### src/rtl/hex_scan_ctrl_pkg.sv
// Shared definitions for the 8-digit multiplexed 7-segment scan controller:
// register map, CTRL field positions, scan state encoding and reset values.
package hex_scan_ctrl_pkg;

  localparam logic [3:0] ADDR_DATA = 4'h0;
  localparam logic [3:0] ADDR_MASK = 4'h4;
  localparam logic [3:0] ADDR_CTRL = 4'h8;

  localparam int unsigned CTRL_EN_BIT  = 0;
  localparam int unsigned CTRL_LZS_BIT = 1;
  localparam int unsigned CTRL_DP_LSB  = 8;

  typedef enum logic {
    ST_GUARD = 1'b0,
    ST_ON    = 1'b1
  } scan_state_t;

  localparam logic [7:0]  MASK_RST = 8'hFF;
  localparam logic [31:0] CTRL_RST = 32'h0000_0001;

endpackage

### src/rtl/hex_scan_ctrl_scan_timer.sv
// Slot timing for the display scan: GUARD (blanked) then ON per digit slot,
// advancing the digit index at the end of each ON period.
module scan_timer
  import hex_scan_ctrl_pkg::*;
#(
  parameter int unsigned DIGITS  = 8,
  parameter int unsigned CLK_DIV = 1000,
  parameter int unsigned GUARD   = 16,
  localparam int unsigned IDX_W  = $clog2(DIGITS)
) (
  input  logic             clk_i,
  input  logic             rst_i,
  output logic [IDX_W-1:0] idx,
  output logic             slot_start,
  output logic             in_on
);

  localparam int unsigned CNT_W = $clog2(CLK_DIV);
  localparam logic [CNT_W-1:0] GUARD_LAST = CNT_W'(GUARD - 1);
  localparam logic [CNT_W-1:0] ON_LAST    = CNT_W'(CLK_DIV - GUARD - 1);
  localparam logic [IDX_W-1:0] IDX_LAST   = IDX_W'(DIGITS - 1);

  scan_state_t      state, state_nx;
  logic [CNT_W-1:0] cnt, cnt_nx;
  logic [IDX_W-1:0] idx_q, idx_nx;

  always_ff @(posedge clk_i or posedge rst_i) begin
    if (rst_i) begin
      state <= ST_GUARD;
      cnt   <= '0;
      idx_q <= '0;
    end else begin
      state <= state_nx;
      cnt   <= cnt_nx;
      idx_q <= idx_nx;
    end
  end

  always_comb begin
    state_nx = state;
    cnt_nx   = cnt + 1'b1;
    idx_nx   = idx_q;
    unique case (state)
      ST_GUARD: begin
        if (cnt == GUARD_LAST) begin
          state_nx = ST_ON;
          cnt_nx   = '0;
        end
      end
      ST_ON: begin
        if (cnt == ON_LAST) begin
          state_nx = ST_GUARD;
          cnt_nx   = '0;
          idx_nx   = (idx_q == IDX_LAST) ? '0 : idx_q + 1'b1;
        end
      end
    endcase
  end

  // First GUARD cycle of every slot, with idx already pointing at the new digit.
  assign slot_start = (state == ST_GUARD) && (cnt == '0);
  assign in_on      = (state == ST_ON);
  assign idx        = idx_q;

endmodule

### src/rtl/hex_scan_ctrl.sv
// Bus-mapped 8-digit common-anode display scanner with digit mask,
// leading-zero suppression, per-digit decimal points and guard blanking.
module hex_scan_ctrl
  import hex_scan_ctrl_pkg::*;
#(
  parameter int unsigned DIGITS  = 8,
  parameter int unsigned CLK_DIV = 1000,
  parameter int unsigned GUARD   = 16
) (
  input  logic        clk_i,
  input  logic        rst_i,
  input  logic        req_i,
  input  logic        we_i,
  input  logic [3:0]  addr_i,
  input  logic [31:0] wdata_i,
  output logic [31:0] rdata_o,
  output logic [3:0]  nibble_o,
  output logic [7:0]  an_o,
  output logic        dp_o
);

  localparam int unsigned IDX_W = $clog2(DIGITS);

  logic [31:0]      data_q;
  logic [7:0]       mask_q;
  logic             en_q, lzs_q;
  logic [7:0]       dp_mask_q;
  logic [IDX_W-1:0] idx;
  logic             slot_start, in_on;
  logic             upper_zero, suppressed, vis_now;
  logic [3:0]       nibble_q;
  logic             vis_q;
  logic [7:0]       an_nx;
  logic             dp_nx;

  scan_timer #(
    .DIGITS  (DIGITS),
    .CLK_DIV (CLK_DIV),
    .GUARD   (GUARD)
  ) u_timer (
    .clk_i      (clk_i),
    .rst_i      (rst_i),
    .idx        (idx),
    .slot_start (slot_start),
    .in_on      (in_on)
  );

  always_ff @(posedge clk_i or posedge rst_i) begin
    if (rst_i) begin
      data_q    <= '0;
      mask_q    <= MASK_RST;
      en_q      <= CTRL_RST[CTRL_EN_BIT];
      lzs_q     <= CTRL_RST[CTRL_LZS_BIT];
      dp_mask_q <= CTRL_RST[CTRL_DP_LSB +: 8];
      rdata_o   <= '0;
    end else if (req_i) begin
      if (we_i) begin
        case (addr_i)
          ADDR_DATA: data_q <= wdata_i;
          ADDR_MASK: mask_q <= wdata_i[7:0];
          ADDR_CTRL: begin
            en_q      <= wdata_i[CTRL_EN_BIT];
            lzs_q     <= wdata_i[CTRL_LZS_BIT];
            dp_mask_q <= wdata_i[CTRL_DP_LSB +: 8];
          end
          default: ;
        endcase
      end else begin
        case (addr_i)
          ADDR_DATA: rdata_o <= data_q;
          ADDR_MASK: rdata_o <= {24'h0, mask_q};
          ADDR_CTRL: rdata_o <= {16'h0, dp_mask_q, 6'h0, lzs_q, en_q};
          default:   rdata_o <= '0;
        endcase
      end
    end
  end

  // A digit is a leading zero when it and every more-significant nibble are 0.
  always_comb begin
    upper_zero = 1'b1;
    for (int unsigned j = 0; j < DIGITS; j++) begin
      if (j >= 32'(idx) && data_q[4*j +: 4] != 4'h0) upper_zero = 1'b0;
    end
  end

  assign suppressed = lzs_q && (idx != '0) && upper_zero;
  assign vis_now    = en_q && mask_q[idx] && !suppressed;

  always_ff @(posedge clk_i or posedge rst_i) begin
    if (rst_i) begin
      nibble_q <= '0;
      vis_q    <= 1'b0;
    end else if (slot_start) begin
      nibble_q <= data_q[{idx, 2'b00} +: 4];
      vis_q    <= vis_now;
    end
  end

  // Live enable also gates ON so clearing it blanks the current slot at once.
  always_comb begin
    an_nx = '1;
    dp_nx = 1'b1;
    if (in_on && vis_q && en_q) begin
      an_nx[idx] = 1'b0;
      dp_nx      = ~dp_mask_q[idx];
    end
  end

  always_ff @(posedge clk_i or posedge rst_i) begin
    if (rst_i) begin
      an_o <= '1;
      dp_o <= 1'b1;
    end else begin
      an_o <= an_nx;
      dp_o <= dp_nx;
    end
  end

  assign nibble_o = nibble_q;

endmodule

### config.mk
export PLATFORM = asap7
export DESIGN_NAME = hex_scan_ctrl
export DESIGN_NICKNAME = d
export VERILOG_FILES = /design/src/rtl/hex_scan_ctrl_pkg.sv /design/src/rtl/hex_scan_ctrl_scan_timer.sv /design/src/rtl/hex_scan_ctrl.sv
export SDC_FILE = /design/constraint.sdc
export NUM_CORES = 1
export LEC_CHECK = 0
export BUFFER_PORTS_ARGS = -buffer_cell BUFx2_ASAP7_75t_R
export CAP_MARGIN = 20
export CORE_ASPECT_RATIO = 1.1
export CORE_MARGIN = 1
export CORE_UTILIZATION = 40
export CORNER = BC
export DETAILED_ROUTE_END_ITERATION = 10
export SYNTH_ARGS = -nofsm -noshare
export SYNTH_HDL_FRONTEND = slang
export SYNTH_SLANG_ARGS = --single-unit
### constraint.sdc
# times in ps, capacitances in fF
create_clock -name clk_i -period 440 [get_ports clk_i]
set_input_delay 66 -clock clk_i [delete_from_list [all_inputs] [get_ports clk_i]]
set_output_delay 66 -clock clk_i [all_outputs]
set_load 3 [all_outputs]
Word level (Yosys, flattened, before mapping)

Cells that the tools add are included.
W data, S select, Z words.

Bitwise operators: 4
Reductions and logical operators: 32
$lt $le $gt $ge: 9
Eq/ne operators: 5
Mux-type cells: 24
Shifts and indexed selects: 1
$add $sub $neg: 2

Operators by type and width:

| cell                    | count |
|---|---|
| $pmux W32 S3            | 1 |
| $reduce_bool A4 Y1      | 8 |
| $shiftx A32 B6 Y4       | 1 |
| $mux W10                | 2 |
| $pmux W10 S2            | 1 |
| $logic_and A1 B1 Y1     | 15 |
| $mux W1                 | 14 |
| $add A10 B1 Y10 const B | 1 |
| $eq A10 B10 Y1 const B  | 1 |
| $eq A10 B4 Y1 const B   | 1 |
| $logic_not A10 Y1       | 1 |
| $ge A3 B3 Y1 const A    | 3 |
| $reduce_and A3 Y1       | 3 |
| $mux W8                 | 1 |
| $not A8 Y8              | 1 |
| $bmux W1 S3             | 2 |
| $ge A1 B3 Y1 const A    | 2 |
| $ge A2 B3 Y1 const A    | 2 |
| $eq A4 B3 Y1 const B    | 1 |
| $eq A4 B4 Y1 const B    | 1 |
| $logic_not A4 Y1        | 1 |
| $lt A3 B4 Y1 const B    | 1 |
| $reduce_and A2 Y1       | 2 |
| $add A3 B1 Y3 const B   | 1 |
| other kinds (8)         | 10 |

Word-level logic and storage cells: 90
Output and inout bits: 45
Input bits: 40
Register bits after elaboration: 110

Logic depth before layout (Yosys ltp)

Gate-level depths: netlist of the first run.

Word-level depth: 13
Depth in mapped cells: 7

By module

From an unflattened synthesis of the first run, not the netlist that was laid out.

Cell total of the unflattened synthesis: 548
Area, all modules: 81.152 um^2

By module, submodules not included:

| module        | seq. area each (um^2) | area each (um^2) | instances | cells an instance |
|---|---|---|---|---|
| hex_scan_ctrl | 36.392                | 71.282           | 1         | 487 |
| scan_timer    | 5.307                 | 9.871            | 1         | 61 |

Least setup slack after synthesis of the first run

Ideal clock, no wire load.

Kind: input -> register
Start: input port addr_i[2]
End: register mask_q[1]
Stages on the path: 7
Setup time: 14.6 ps
Setup slack: 231.2 ps
Data arrival time: 194.1 ps
Cells stage by stage: INVx1 OR4x1 OR2x2 BUFx3 BUFx3 NAND2x1 OA21x2

Cells in the longest elaborated chain, start to end: 2

Ends and longest elaborated chain:

| item                        | RTL line            | source |
|---|---|---|
| start: declaration          | hex_scan_ctrl.sv:14 | `input logic [3:0] addr_i,` |
| $eq A4 B3 Y1                | hex_scan_ctrl.sv:58 | `case (addr_i)` |
| $reduce_and A3 Y1 (no line) | n/a                 |  |
| end signal: assignment      | hex_scan_ctrl.sv:60 | `ADDR_MASK: mask_q <= wdata_i[7:0];` |
| end: declaration            | hex_scan_ctrl.sv:25 | `logic [7:0] mask_q;` |

No other way between the ends.
A chain may end at the register's enable or synchronous reset.

Final worst setup path of the first run

Start: register u_timer.idx_q[1] (netlist: u_timer.idx[1])
End: register vis_q

Cells in the longest elaborated chain, start to end: 13

Ends and longest elaborated chain:

| item                     | RTL line                       | source |
|---|---|---|
| start: declaration       | hex_scan_ctrl_scan_timer.sv:25 | `logic [IDX_W-1:0] idx_q, idx_nx;` |
| start signal: assignment | hex_scan_ctrl_scan_timer.sv:35 | `idx_q <= idx_nx;` |
| $ge A1 B3 Y1             | hex_scan_ctrl.sv:83            | `if (j >= 32'(idx) && data_q[4*j +: 4] != 4'h0) upper_zero = 1'b0;` |
| $logic_and A1 B1 Y1      | hex_scan_ctrl.sv:83            |  |
| $mux W1 (8 in a row)     | hex_scan_ctrl.sv:83            |  |
| $logic_and A1 B1 Y1      | hex_scan_ctrl.sv:87            | `assign suppressed = lzs_q && (idx != '0) && upper_zero;` |
| $logic_not A1 Y1         | hex_scan_ctrl.sv:88            | `assign vis_now = en_q && mask_q[idx] && !suppressed;` |
| $logic_and A1 B1 Y1 *    | hex_scan_ctrl.sv:88            |  |
| end signal: assignment   | hex_scan_ctrl.sv:96            | `vis_q <= vis_now;` |
| end: declaration         | hex_scan_ctrl.sv:32            | `logic vis_q;` |

Every way passes the cells marked *; elsewhere a longest branch is shown, timed or not. The select of a mux whose other input is x is not followed.

==> results.yml, run 1 <==
setup_path:
  crit_slowest_cell: "INVx1"
  required_ps: 477
  critPathArrivalTime_ps: 303
  cp_max_fo: 27
  startpoint_type: "register"
  path_cells: "BUFx3 -> INVx1 -> NAND2x1 -> OA222x2 -> NAND3x1 -> OAI22x1"
  crit_path_end_kind: "register"
  max_stage_delay_ps: 60
  critPathKind: "reg2reg"
floorplan:
  die-area_um2: 260.4
  die_w_um: 15.48
  rows: 54
  coreArea_um2: 196.0
  die_h_um: 16.83
  floorplan.initialDensity_pct: 40.77
  io_pins: 85
yosys:
  synth_comb_area_leader: "compound AO/OA/AOI/OAI gates"
  synth_area_um2: 79.93
  yosys.area.top_type: "DFFASRHQNx1"
  avgSynthCellArea_um2: 0.1497
  synth_xor_area_share_pct: 1.405
  ys_seq_area_share_pct: 52.17
  synth-simple-area-share_pct: 19.21
  synth_top_area_share_pct: 52.17
  synth_seq_cells: 110
  synth_compound_area_share_pct: 20.69
  synth-adder-area-share_pct: 0
  synth.area.top_cells: "DFFASRHQNx1, OA21x2, NAND2x1"
  synthCells: 534
  netlist-cell-type-count: 27
  yosysWarnings: 1
routing:
  remaining_drc_errors: 0
  wire_per_inst_um: 2.046
  antenna_left: 0
  viasPerCell: 6.537
  drtIter0Drc: 153
  vias: 5393
  drt_first_pass_iters: 3
  totalWireLength_um: 1688
layout:
  fin_nets: 752
  mostFrequentLayoutCells: "DFFASRHQNx1, TIEHIx1, BUFx2"
  diodes: 0
  fill_cells: 1106
  drive_gt1_share_pct: 34.03
  fin_cells: 825
  area_growth_syn_to_layout_pct: 17.47
sta:
  fmax_ghz: 3.773
  period_minus_slack_ps: 265.1
  relSlewSlack_pct: 33.62
  period_share_pct: 60.24
  clock_skew_ps: 4.348
  slew_violations: 0
  rsz0062_at_grt: "false"
  tightest_slew_ps: 212.4
  fin_setup_tns_ps: 0
  finalSetupViolCount: 0
  hold_ws_ps: 27.00
  hold_viol_final: 0
clocking:
  cts_buffer_depth: 2
  cts_num_sinks: 110
  ctsHoldBuffers: 0
  cts_root_buf: "BUFx4"
  cts_tree: "done"
  cts_resized: 0
  insertion_delay_ps: 51
  ctsHtreeMaxLevel: 3
  cts_buffers: 9
  postCtsSetupRepairBufs: 0
  clk_pin_slew_worst_paths_ps: 24
pwr:
  leakage_nw: 47.22
  clockPowerShare_pct: 26.6
  ir_worst_vdd_mv: 2.190
  powerDensity_nw_per_um2: 8720
  swShare_pct: 32.49
  p_int_w: 0.0005527
  comb_power_share_pct: 22.1
  power.switching_w: 0.0002661
  seq_power_share_pct: 51.3
place:
  place_hpwl_um: 1249
  dp.cells: 809
  numPortBuffers: 84
  globalplace.congestion: 0.5593
grt:
  grt_max_degree: 65
  track_usage_pct: 7.979
  grt_pass1_wl_um: 2649
  grt_pass1_vias: 4942
  overflow: 0
run:
  cap_violations: 0
worst_hold_path:
  hp-class: "in2reg"
status:
  outcome: "finished clean"
## area by class of cell
| cell class | instances | area (um2) | area share (%) |
|---|---|---|---|
| Clock buffer | 11 | 1.385 | 1.475 |
| Clock inverter | 5 | 0.4666 | 0.4969 |
| Inverter | 64 | 2.814 | 2.997 |
| Multi-Input combinational cell | 328 | 33.01 | 35.16 |
| Sequential cell | 110 | 41.70 | 44.41 |
| Tap cell | 108 | 3.149 | 3.354 |
| Tie cell | 110 | 4.811 | 5.124 |
| Timing Repair Buffer | 89 | 6.561 | 6.988 |
## sequential cells by signal, indices dropped and copies added (netlist names), 3 cells and up
signal and cells:
data_q 32, rdata_o 32, u_timer.cnt 10, an_o 8, dp_mask_q 8, mask_q 8
nibble_o 4, u_timer.idx 3
## cell families (layout without fill, tap and decap cells)
kind of cell | Yosys count | in the layout
AOI/OAI and AO/OA | 151 | 151
and+or+nand+nor | 170 | 170
DFF | 110 | 110
buffers and inverters | 95 | 169
xor gates and xnor gates | 7 | 7
other | 1 | 110
## synth_stat cells
master and n:
OR3x1 28, OA222x2 1, OAI22x1 4, DFFASRHQNx1 110, AND2x4 1, BUFx3 8, OA22x2 3, TIEHIx1 1
XNOR2x2 4, AND4x1 10, AO21x1 16, AND2x2 18, XOR2x2 3, AND3x1 6, OA211x2 24, OA21x2 60
NOR2x1 9, BUFx2 23, NAND2x1 61, AOI21x1 21, OR5x1 1, AND5x1 1, INVx1 64, NAND3x1 1
OR2x2 24, OR4x1 10, OAI21x1 22
## final timing paths
path                                      endpoint  slack (ps)  cells after the start                  startpoint
max                              vis_q$_DFFE_PP0P_         175                      6  u_timer.idx[1]$_DFFE_PP0P_
min                         data_q[30]$_DFFE_PP0P_          27                      2                 wdata_i[30]
max reg2reg                      vis_q$_DFFE_PP0P_         175                      6  u_timer.idx[1]$_DFFE_PP0P_
min reg2reg                rdata_o[18]$_DFFE_PP0P_          38                      1     rdata_o[18]$_DFFE_PP0P_
max in group asynchronous  rdata_o[10]$_DFFE_PP0P_         271                      3                       rst_i
min in group asynchronous  rdata_o[30]$_DFFE_PP0P_          56                      2                       rst_i
## worst max-delay path: cells and delay by family, from the launching register on
family / cells / cell delay (ps)
flops: 1 / 42
compound gates: 2 / 51
buf+inv: 2 / 91
simple gates: 2 / 58
## metal layers
metal  wire length, um  vias up  part of all wire (%)  track usage, %
M3                 835      239                    49           15.84
M1                   -     2021                     -               -
M7                   0        -                     0               0
M5                  53        0                   3.1           2.502
M6                   0        0                     0               0
M2                 677     3080                    40           18.45
M4                 121       53                   7.2           2.360
## per-stage QoR
step	setup WS (ps)	cell area [um2]	power, W	util, %
global placement	135.7	92.04	0.0006081	46.95
detailed placement	129.8	92.04	0.0006110	46.95
global route	166.3	93.90	0.0008446	47.90
finish	174.9	93.90	0.0008188	47.90
CTS	178.0	93.90	0.0008235	47.90
floorplan	67.45	84.70	0.0005692	-
## power by group through the flow
stage                     clock network, W  logic, W  registers, W
after floorplan                          0  0.000147      0.000422
after global placement                   0  0.000179      0.000429
after detailed placement                 0  0.000181      0.000430
after CTS                         0.000222  0.000182      0.000420
after global routing              0.000231  0.000190      0.000423
final                             0.000218  0.000181      0.000420
(Power assumes the default switching activity.)
==> run 2, diff against run 1 <==
==> constraint.sdc (replaced) <==
# times in ps, capacitances in fF
create_clock -name clk_i -period 246 [get_ports clk_i]
set_input_delay 36.9 -clock clk_i [delete_from_list [all_inputs] [get_ports clk_i]]
set_output_delay 36.9 -clock clk_i [all_outputs]
set_load 3 [all_outputs]
==> run 2 against run 1 <==
Utilization increased by 1.9 points; critical endpoint is now u_timer.cnt[9]$_DFF_PP0_; combinational power increased by 86%; clock-buffer cell count shrank 2; register-to-register slack got worse by 150 ps; setup slack got worse by 150 ps; sequential share of layout area decreased by 1.7 points; via count grew 5.4%.
==> results.yml, run 2 (synthesized netlist as in run 1, its figures left out) <==
floorplan:
  coreArea_um2: 196.0
  rows: 54
  io_pins: 85
  floorplan.initialDensity_pct: 40.77
  die_w_um: 15.48
  die-area_um2: 260.4
  die_h_um: 16.83
status:
  outcome: "finished clean"
sta:
  fmax_ghz: 4.569
  hold_viol_final: 0
  rsz0062_at_grt: "false"
  tightest_slew_ps: 146.1
  fin_setup_tns_ps: 0
  period_minus_slack_ps: 218.9
  clock_skew_ps: 4.655
  period_share_pct: 88.97
  slew_violations: 0
  timing.final.ws_setup_ps: 27.13
  relSlewSlack_pct: 54.35
  finalSetupViolCount: 0
routing:
  vias: 5683
  wl_m3_um: 865
  dr_wl_m4_um: 135
  wire_per_inst_um: 1.988
  totalWireLength_um: 1726
  remaining_drc_errors: 0
  wl_m2_um: 681
  viasPerCell: 6.547
  antenna_left: 0
  drtIter0Drc: 107
  drt_first_pass_iters: 4
layout:
  area_growth_syn_to_layout_pct: 22.13
  fill_cells: 1080
  final_common_cell: "BUFx2"
  fin_cells: 868
  reg_top3: "data_q (32), rdata_o (32), u_timer.cnt (10)"
  diodes: 0
  drive_gt1_share_pct: 37.76
  fin_nets: 795
  mostFrequentLayoutCells: "BUFx2, DFFASRHQNx1, TIEHIx1"
  utilization_pct: 49.79
setup_path:
  crit_path_end_kind: "register"
  cp_max_fo: 5
  crit_start: "u_timer.cnt[1]$_DFF_PP0_"
  critPathArrivalTime_ps: 257
  timing.reg2reg.setup_slack_ps: 27
  critPathKind: "reg2reg"
  timing.rr.start: "u_timer.cnt[1]$_DFF_PP0_"
  startpoint_type: "register"
  required_ps: 284
place:
  globalplace.congestion: 0.5708
  place_hpwl_um: 1272
  numPortBuffers: 84
  place_ws_ps: 30.74
  dp.cells: 818
clocking:
  cts_resized: 0
  cts_root_buf: "BUFx4"
  cts_buffer_depth: 2
  cts_buffers: 9
  cts_tree: "done"
  cts_num_sinks: 110
  ctsHtreeMaxLevel: 3
  clk_pin_slew_worst_paths_ps: 25
  insertion_delay_ps: 52
pwr:
  powerDensity_nw_per_um2: 14840
  ir_worst_vdd_mv: 4.325
  leakage_nw: 50.27
run:
  cap_violations: 0
worst_hold_path:
  hp-class: "in2async"
grt:
  track_usage_pct: 8.258
  grt_pass1_wl_um: 2776
  grt_pass1_vias: 5397
  overflow: 0
  grt_max_degree: 57
[run 2: cell types whose count changed in the layout (fill, tap and decap cells not counted), moves of 2 or more]
| cell | delta |
|---|---|
| BUFx12 | -2 |
| BUFx2 | +34 |
| BUFx3 | +4 |
| BUFx6f | +5 |
| INVx3 | +2 |
[run 2: cell type report]
| type | instances | area [um2] | share of cell area [%] |
|---|---|---|---|
| clock buffer | 9 | 0.9185 | 0.9410 |
| tie | 110 | 4.811 | 4.929 |
| clock inverter | 7 | 1.094 | 1.120 |
| sequential | 110 | 41.70 | 42.72 |
| multi-input combinational | 328 | 33.01 | 33.82 |
| tap | 108 | 3.149 | 3.226 |
| timing repair buffer | 132 | 10.12 | 10.37 |
| inverter | 64 | 2.814 | 2.883 |
[run 2: report_power, final]
part / switching, W / total [W] / internal [W] / leakage (nW)
Combinational: 0.000151 / 0.000336 / 0.000185 / 35.9
Clock: 0.000249 / 0.000360 / 0.000111 / 1.20
Sequential: 0.0000970 / 0.000753 / 0.000656 / 13.1
Total: 0.000497 / 0.00145 / 0.000952 / 50.3
[run 2: through the flow]
| step | cell area [um2] | hold WS [ps] | power, W |
|---|---|---|---|
| after floorplan | 84.71 | 36.88 | 0.001015 |
| after global placement | 93.12 | 37.82 | 0.001091 |
| after detailed placement | 93.12 | 38.15 | 0.001095 |
| after CTS | 97.61 | 5.980 | 0.001456 |
| after global routing | 97.61 | 5.084 | 0.001495 |
| final | 97.61 | 6.811 | 0.001449 |
[run 2: final timing paths]
check                                      endpoint  cells after the start
setup / recovery           u_timer.cnt[9]$_DFF_PP0_                      5
hold / removal               data_q[30]$_DFFE_PP0P_                      4
setup reg to reg           u_timer.cnt[9]$_DFF_PP0_                      5
hold reg to reg             rdata_o[19]$_DFFE_PP0P_                      1
max in group asynchronous     mask_q[7]$_DFFE_PP1P_                      5
min in group clk_i           data_q[30]$_DFFE_PP0P_                      3
[run 2: metal layers]
layer  up-vias  share of wire, %  track usage [%]
M1        2107                 -                -
M2        3225                39            19.18
M3         302                50            16.96
M4          49               7.8            2.091
M5           0               2.5            2.077
M6           0                 0                0
M7           -                 0                0
[run 2: worst max-delay path, cell delays in order (launching register included)]
cell	delay (ps)
DFFASRHQNx1	57
OR4x1	41
OR4x1	39
OR3x1	27
XOR2x2	27
AND2x4	13
[run 2: timing repair]
action,in CTS,in global routing
setup buffers,0,0
hold endpoints to repair,55,0
hold buffers,34,0
==> run 3, diff against run 2 <==
--- a/config.mk
+++ b/config.mk
@@ -5,6 +5,7 @@
 export SDC_FILE = /design/constraint.sdc
 export NUM_CORES = 1
 export LEC_CHECK = 0
+export ABC_AREA = 1
 export BUFFER_PORTS_ARGS = -buffer_cell BUFx2_ASAP7_75t_R
 export CAP_MARGIN = 20
 export CORE_ASPECT_RATIO = 1.1
@@ -12,6 +13,7 @@
 export CORE_UTILIZATION = 40
 export CORNER = BC
 export DETAILED_ROUTE_END_ITERATION = 10
+export SLEW_MARGIN = 20
 export SYNTH_ARGS = -nofsm -noshare
 export SYNTH_HDL_FRONTEND = slang
 export SYNTH_SLANG_ARGS = --single-unit
==> run 3 against run 2 <==
Sequential power is 17% lower; critical path depth is 1 lower; first-iteration DRC count up 76%; design area grew 3.3%; routed wire length increased by 4.1%; utilization shrank 1.9 points; synthesized cell count rose by 12%; setup slack gained 15 ps; die area rose by 6.9%; largest cell class unchanged.
==> results.yml, run 3 <==
status:
  outcome: "finished clean"
routing:
  drt_first_pass_iters: 4
  wl_m3_um: 913
  totalWireLength_um: 1796
  viasPerCell: 6.411
  dr_wl_m4_um: 104
  antenna_left: 0
  remaining_drc_errors: 0
  wire_per_inst_um: 1.978
  vias: 5821
  drtIter0Drc: 188
  wl_m2_um: 719
yosys:
  synth_seq_cells: 110
  avgSynthCellArea_um2: 0.1439
  ys_seq_area_share_pct: 48.37
  synthCells: 599
  netlist_top_cells_count: "DFFASRHQNx1, INVx1, AND3x1, AO21x1, NAND2x1"
  synth-simple-area-share_pct: 21.19
  synth_most_common_cell: "DFFASRHQNx1"
  yosysWarnings: 1
  synth_compound_area_share_pct: 19.30
  synth-adder-area-share_pct: 0
  synth_top_area_share_pct: 48.37
  netlist-cell-type-count: 37
  yosys_most_used_dff: "DFFASRHQNx1"
  yosys.area.top_type: "DFFASRHQNx1"
  synth_xor_area_share_pct: 1.302
  synth.area.top_cells: "DFFASRHQNx1, AND3x1, AO21x1"
  synth_area_um2: 86.21
  synth_comb_area_leader: "simple AND/OR/NAND/NOR gates"
  synthArstFlopShare_pct: 100.0
sta:
  relSlewSlack_pct: 66.65
  period_minus_slack_ps: 204.2
  fin_setup_tns_ps: 0
  hold_viol_final: 0
  timing.final.ws_setup_ps: 41.78
  period_share_pct: 83.02
  tightest_slew_ps: 106.7
  fmax_ghz: 4.897
  slew_violations: 0
  finalSetupViolCount: 0
  clock_skew_ps: 4.004
  rsz0062_at_grt: "false"
clocking:
  ctsHtreeMaxLevel: 3
  cts_buffers: 9
  insertion_delay_ps: 51
  clk_pin_slew_worst_paths_ps: 22
  cts_root_buf: "BUFx4"
  cts_buffer_depth: 2
  cts_num_sinks: 110
  cts_tree: "done"
grt:
  grt_max_degree: 40
  overflow: 0
  track_usage_pct: 8.012
  grt_pass1_wl_um: 2857
  grt_pass1_vias: 5607
setup_path:
  critPathKind: "reg2reg"
  required_ps: 284
  timing.reg2reg.setup_slack_ps: 42
  endpoint: "dp_o$_DFF_PP1_"
  startpoint_type: "register"
  critPathArrivalTime_ps: 242
  rr_worst_depth: 4
  crit_start: "u_timer.idx[1]$_DFFE_PP0P_"
  cp_max_fo: 12
  crit_path_end_kind: "register"
  timing.rr.end: "dp_o$_DFF_PP1_"
  timing.rr.start: "u_timer.idx[1]$_DFFE_PP0P_"
pwr:
  p_int_w: 0.0009279
  clockPowerShare_pct: 30.8
  leakage_nw: 49.18
  ir_worst_vdd_mv: 3.971
  swShare_pct: 33.68
  seq_power_share_pct: 44.7
  powerDensity_nw_per_um2: 13880
  comb_power_share_pct: 24.4
  power.switching_w: 0.0004712
place:
  globalplace.congestion: 0.5581
  place_hpwl_um: 1370
  dp.cells: 887
  numPortBuffers: 84
  place_ws_ps: 44.38
floorplan:
  die_w_um: 16.00
  rows: 56
  floorplan.initialDensity_pct: 40.93
  die-area_um2: 278.3
  die_h_um: 17.40
  coreArea_um2: 210.7
  io_pins: 85
layout:
  diodes: 0
  reg_top3: "data_q (32), rdata_o (32), u_timer.cnt (10)"
  area_growth_syn_to_layout_pct: 16.96
  mostFrequentLayoutCells: "DFFASRHQNx1, TIEHIx1, INVx1"
  fin_nets: 831
  drive_gt1_share_pct: 26.51
  fin_cells: 908
run:
  cap_violations: 0
worst_hold_path:
  hp-class: "in2async"
## run 3: changes by cell type after synthesis, sizes merged, moves of 10 or more
cell,previous run,this run
OA21,60,15
AND3,6,69
AOI22,0,27
NOR2,9,32
AOI21,21,7
OR2,24,3
AO21,16,71
AND4,10,0
OA211,24,0
OR3,28,0
NAND2,61,49
INV,64,110
## run 3: worst min path at each step
stage	slack [ps]	depth (start not counted)	end
final	4	2	nibble_o[1]$_DFFE_PP0P_
after global routing	2	3	data_q[24]$_DFFE_PP0P_
after CTS	3	2	nibble_o[1]$_DFFE_PP0P_
after detailed placement	40	1	rdata_o[1]$_DFFE_PP0P_
after global placement	39	0	u_timer.cnt[0]$_DFF_PP0_
after floorplan	38	0	u_timer.cnt[0]$_DFF_PP0_
## run 3: area by class of cell
| cell class | instances | area, um2 |
|---|---|---|
| fill | 1130 | 109.8 |
| sequential | 110 | 41.70 |
| multi-input combinational | 346 | 36.03 |
| timing repair buffer | 104 | 7.917 |
| inverter | 110 | 5.016 |
| tie | 110 | 4.811 |
| tap | 112 | 3.266 |
| clock buffer | 13 | 1.852 |
| clock inverter | 3 | 0.2479 |
## run 3: kinds of logic after synthesis
kind of cell              Yosys count
AOI/OAI and AO/OA                 150
xor gates and xnor gates            7
buffers and inverters             142
DFF                               110
other                               1
and+or+nand+nor                   189
## run 3: through the flow
stage	cell area, um2	hold WS (ps)	utilization (%)	power, W
after global placement	98.37	39.44	46.70	0.0009782
after global routing	100.8	1.661	47.87	0.001443
after CTS	100.8	2.530	47.87	0.001404
final	100.8	3.803	47.87	0.001399
after floorplan	90.99	37.71	-	0.0009111
after detailed placement	98.37	39.54	46.70	0.0009814
## run 3: layer usage
layer	global-route usage, %	share of wire, %
M2	18.41	40
M3	16.49	51
M4	1.660	5.8
M5	2.587	3.2
M6	0	0
M7	0	0
## run 3: power groups by stage
stage / logic, W / registers, W / clock network [W]
after floorplan: 0.000274 / 0.000637 / 0
after global placement: 0.000338 / 0.000641 / 0
after detailed placement: 0.000340 / 0.000642 / 0
after CTS: 0.000343 / 0.000626 / 0.000435
after global routing: 0.000360 / 0.000630 / 0.000453
final: 0.000342 / 0.000626 / 0.000432
## run 3: repair_timing
| item | CTS | global route |
|---|---|---|
| endpoints found under the hold margin | 5 | 0 |
| resized for setup | 0 | 0 |
| setup endpoints to repair | 0 | 0 |
| hold buffers | 5 | 0 |
| setup buffers | 0 | 0 |
## run 3: critical path, stage by stage, from the launching register on
cell         delay, ps
DFFASRHQNx1         71
NOR2x1              58
AO22x1              36
OA21x2              18
NOR2x1               7
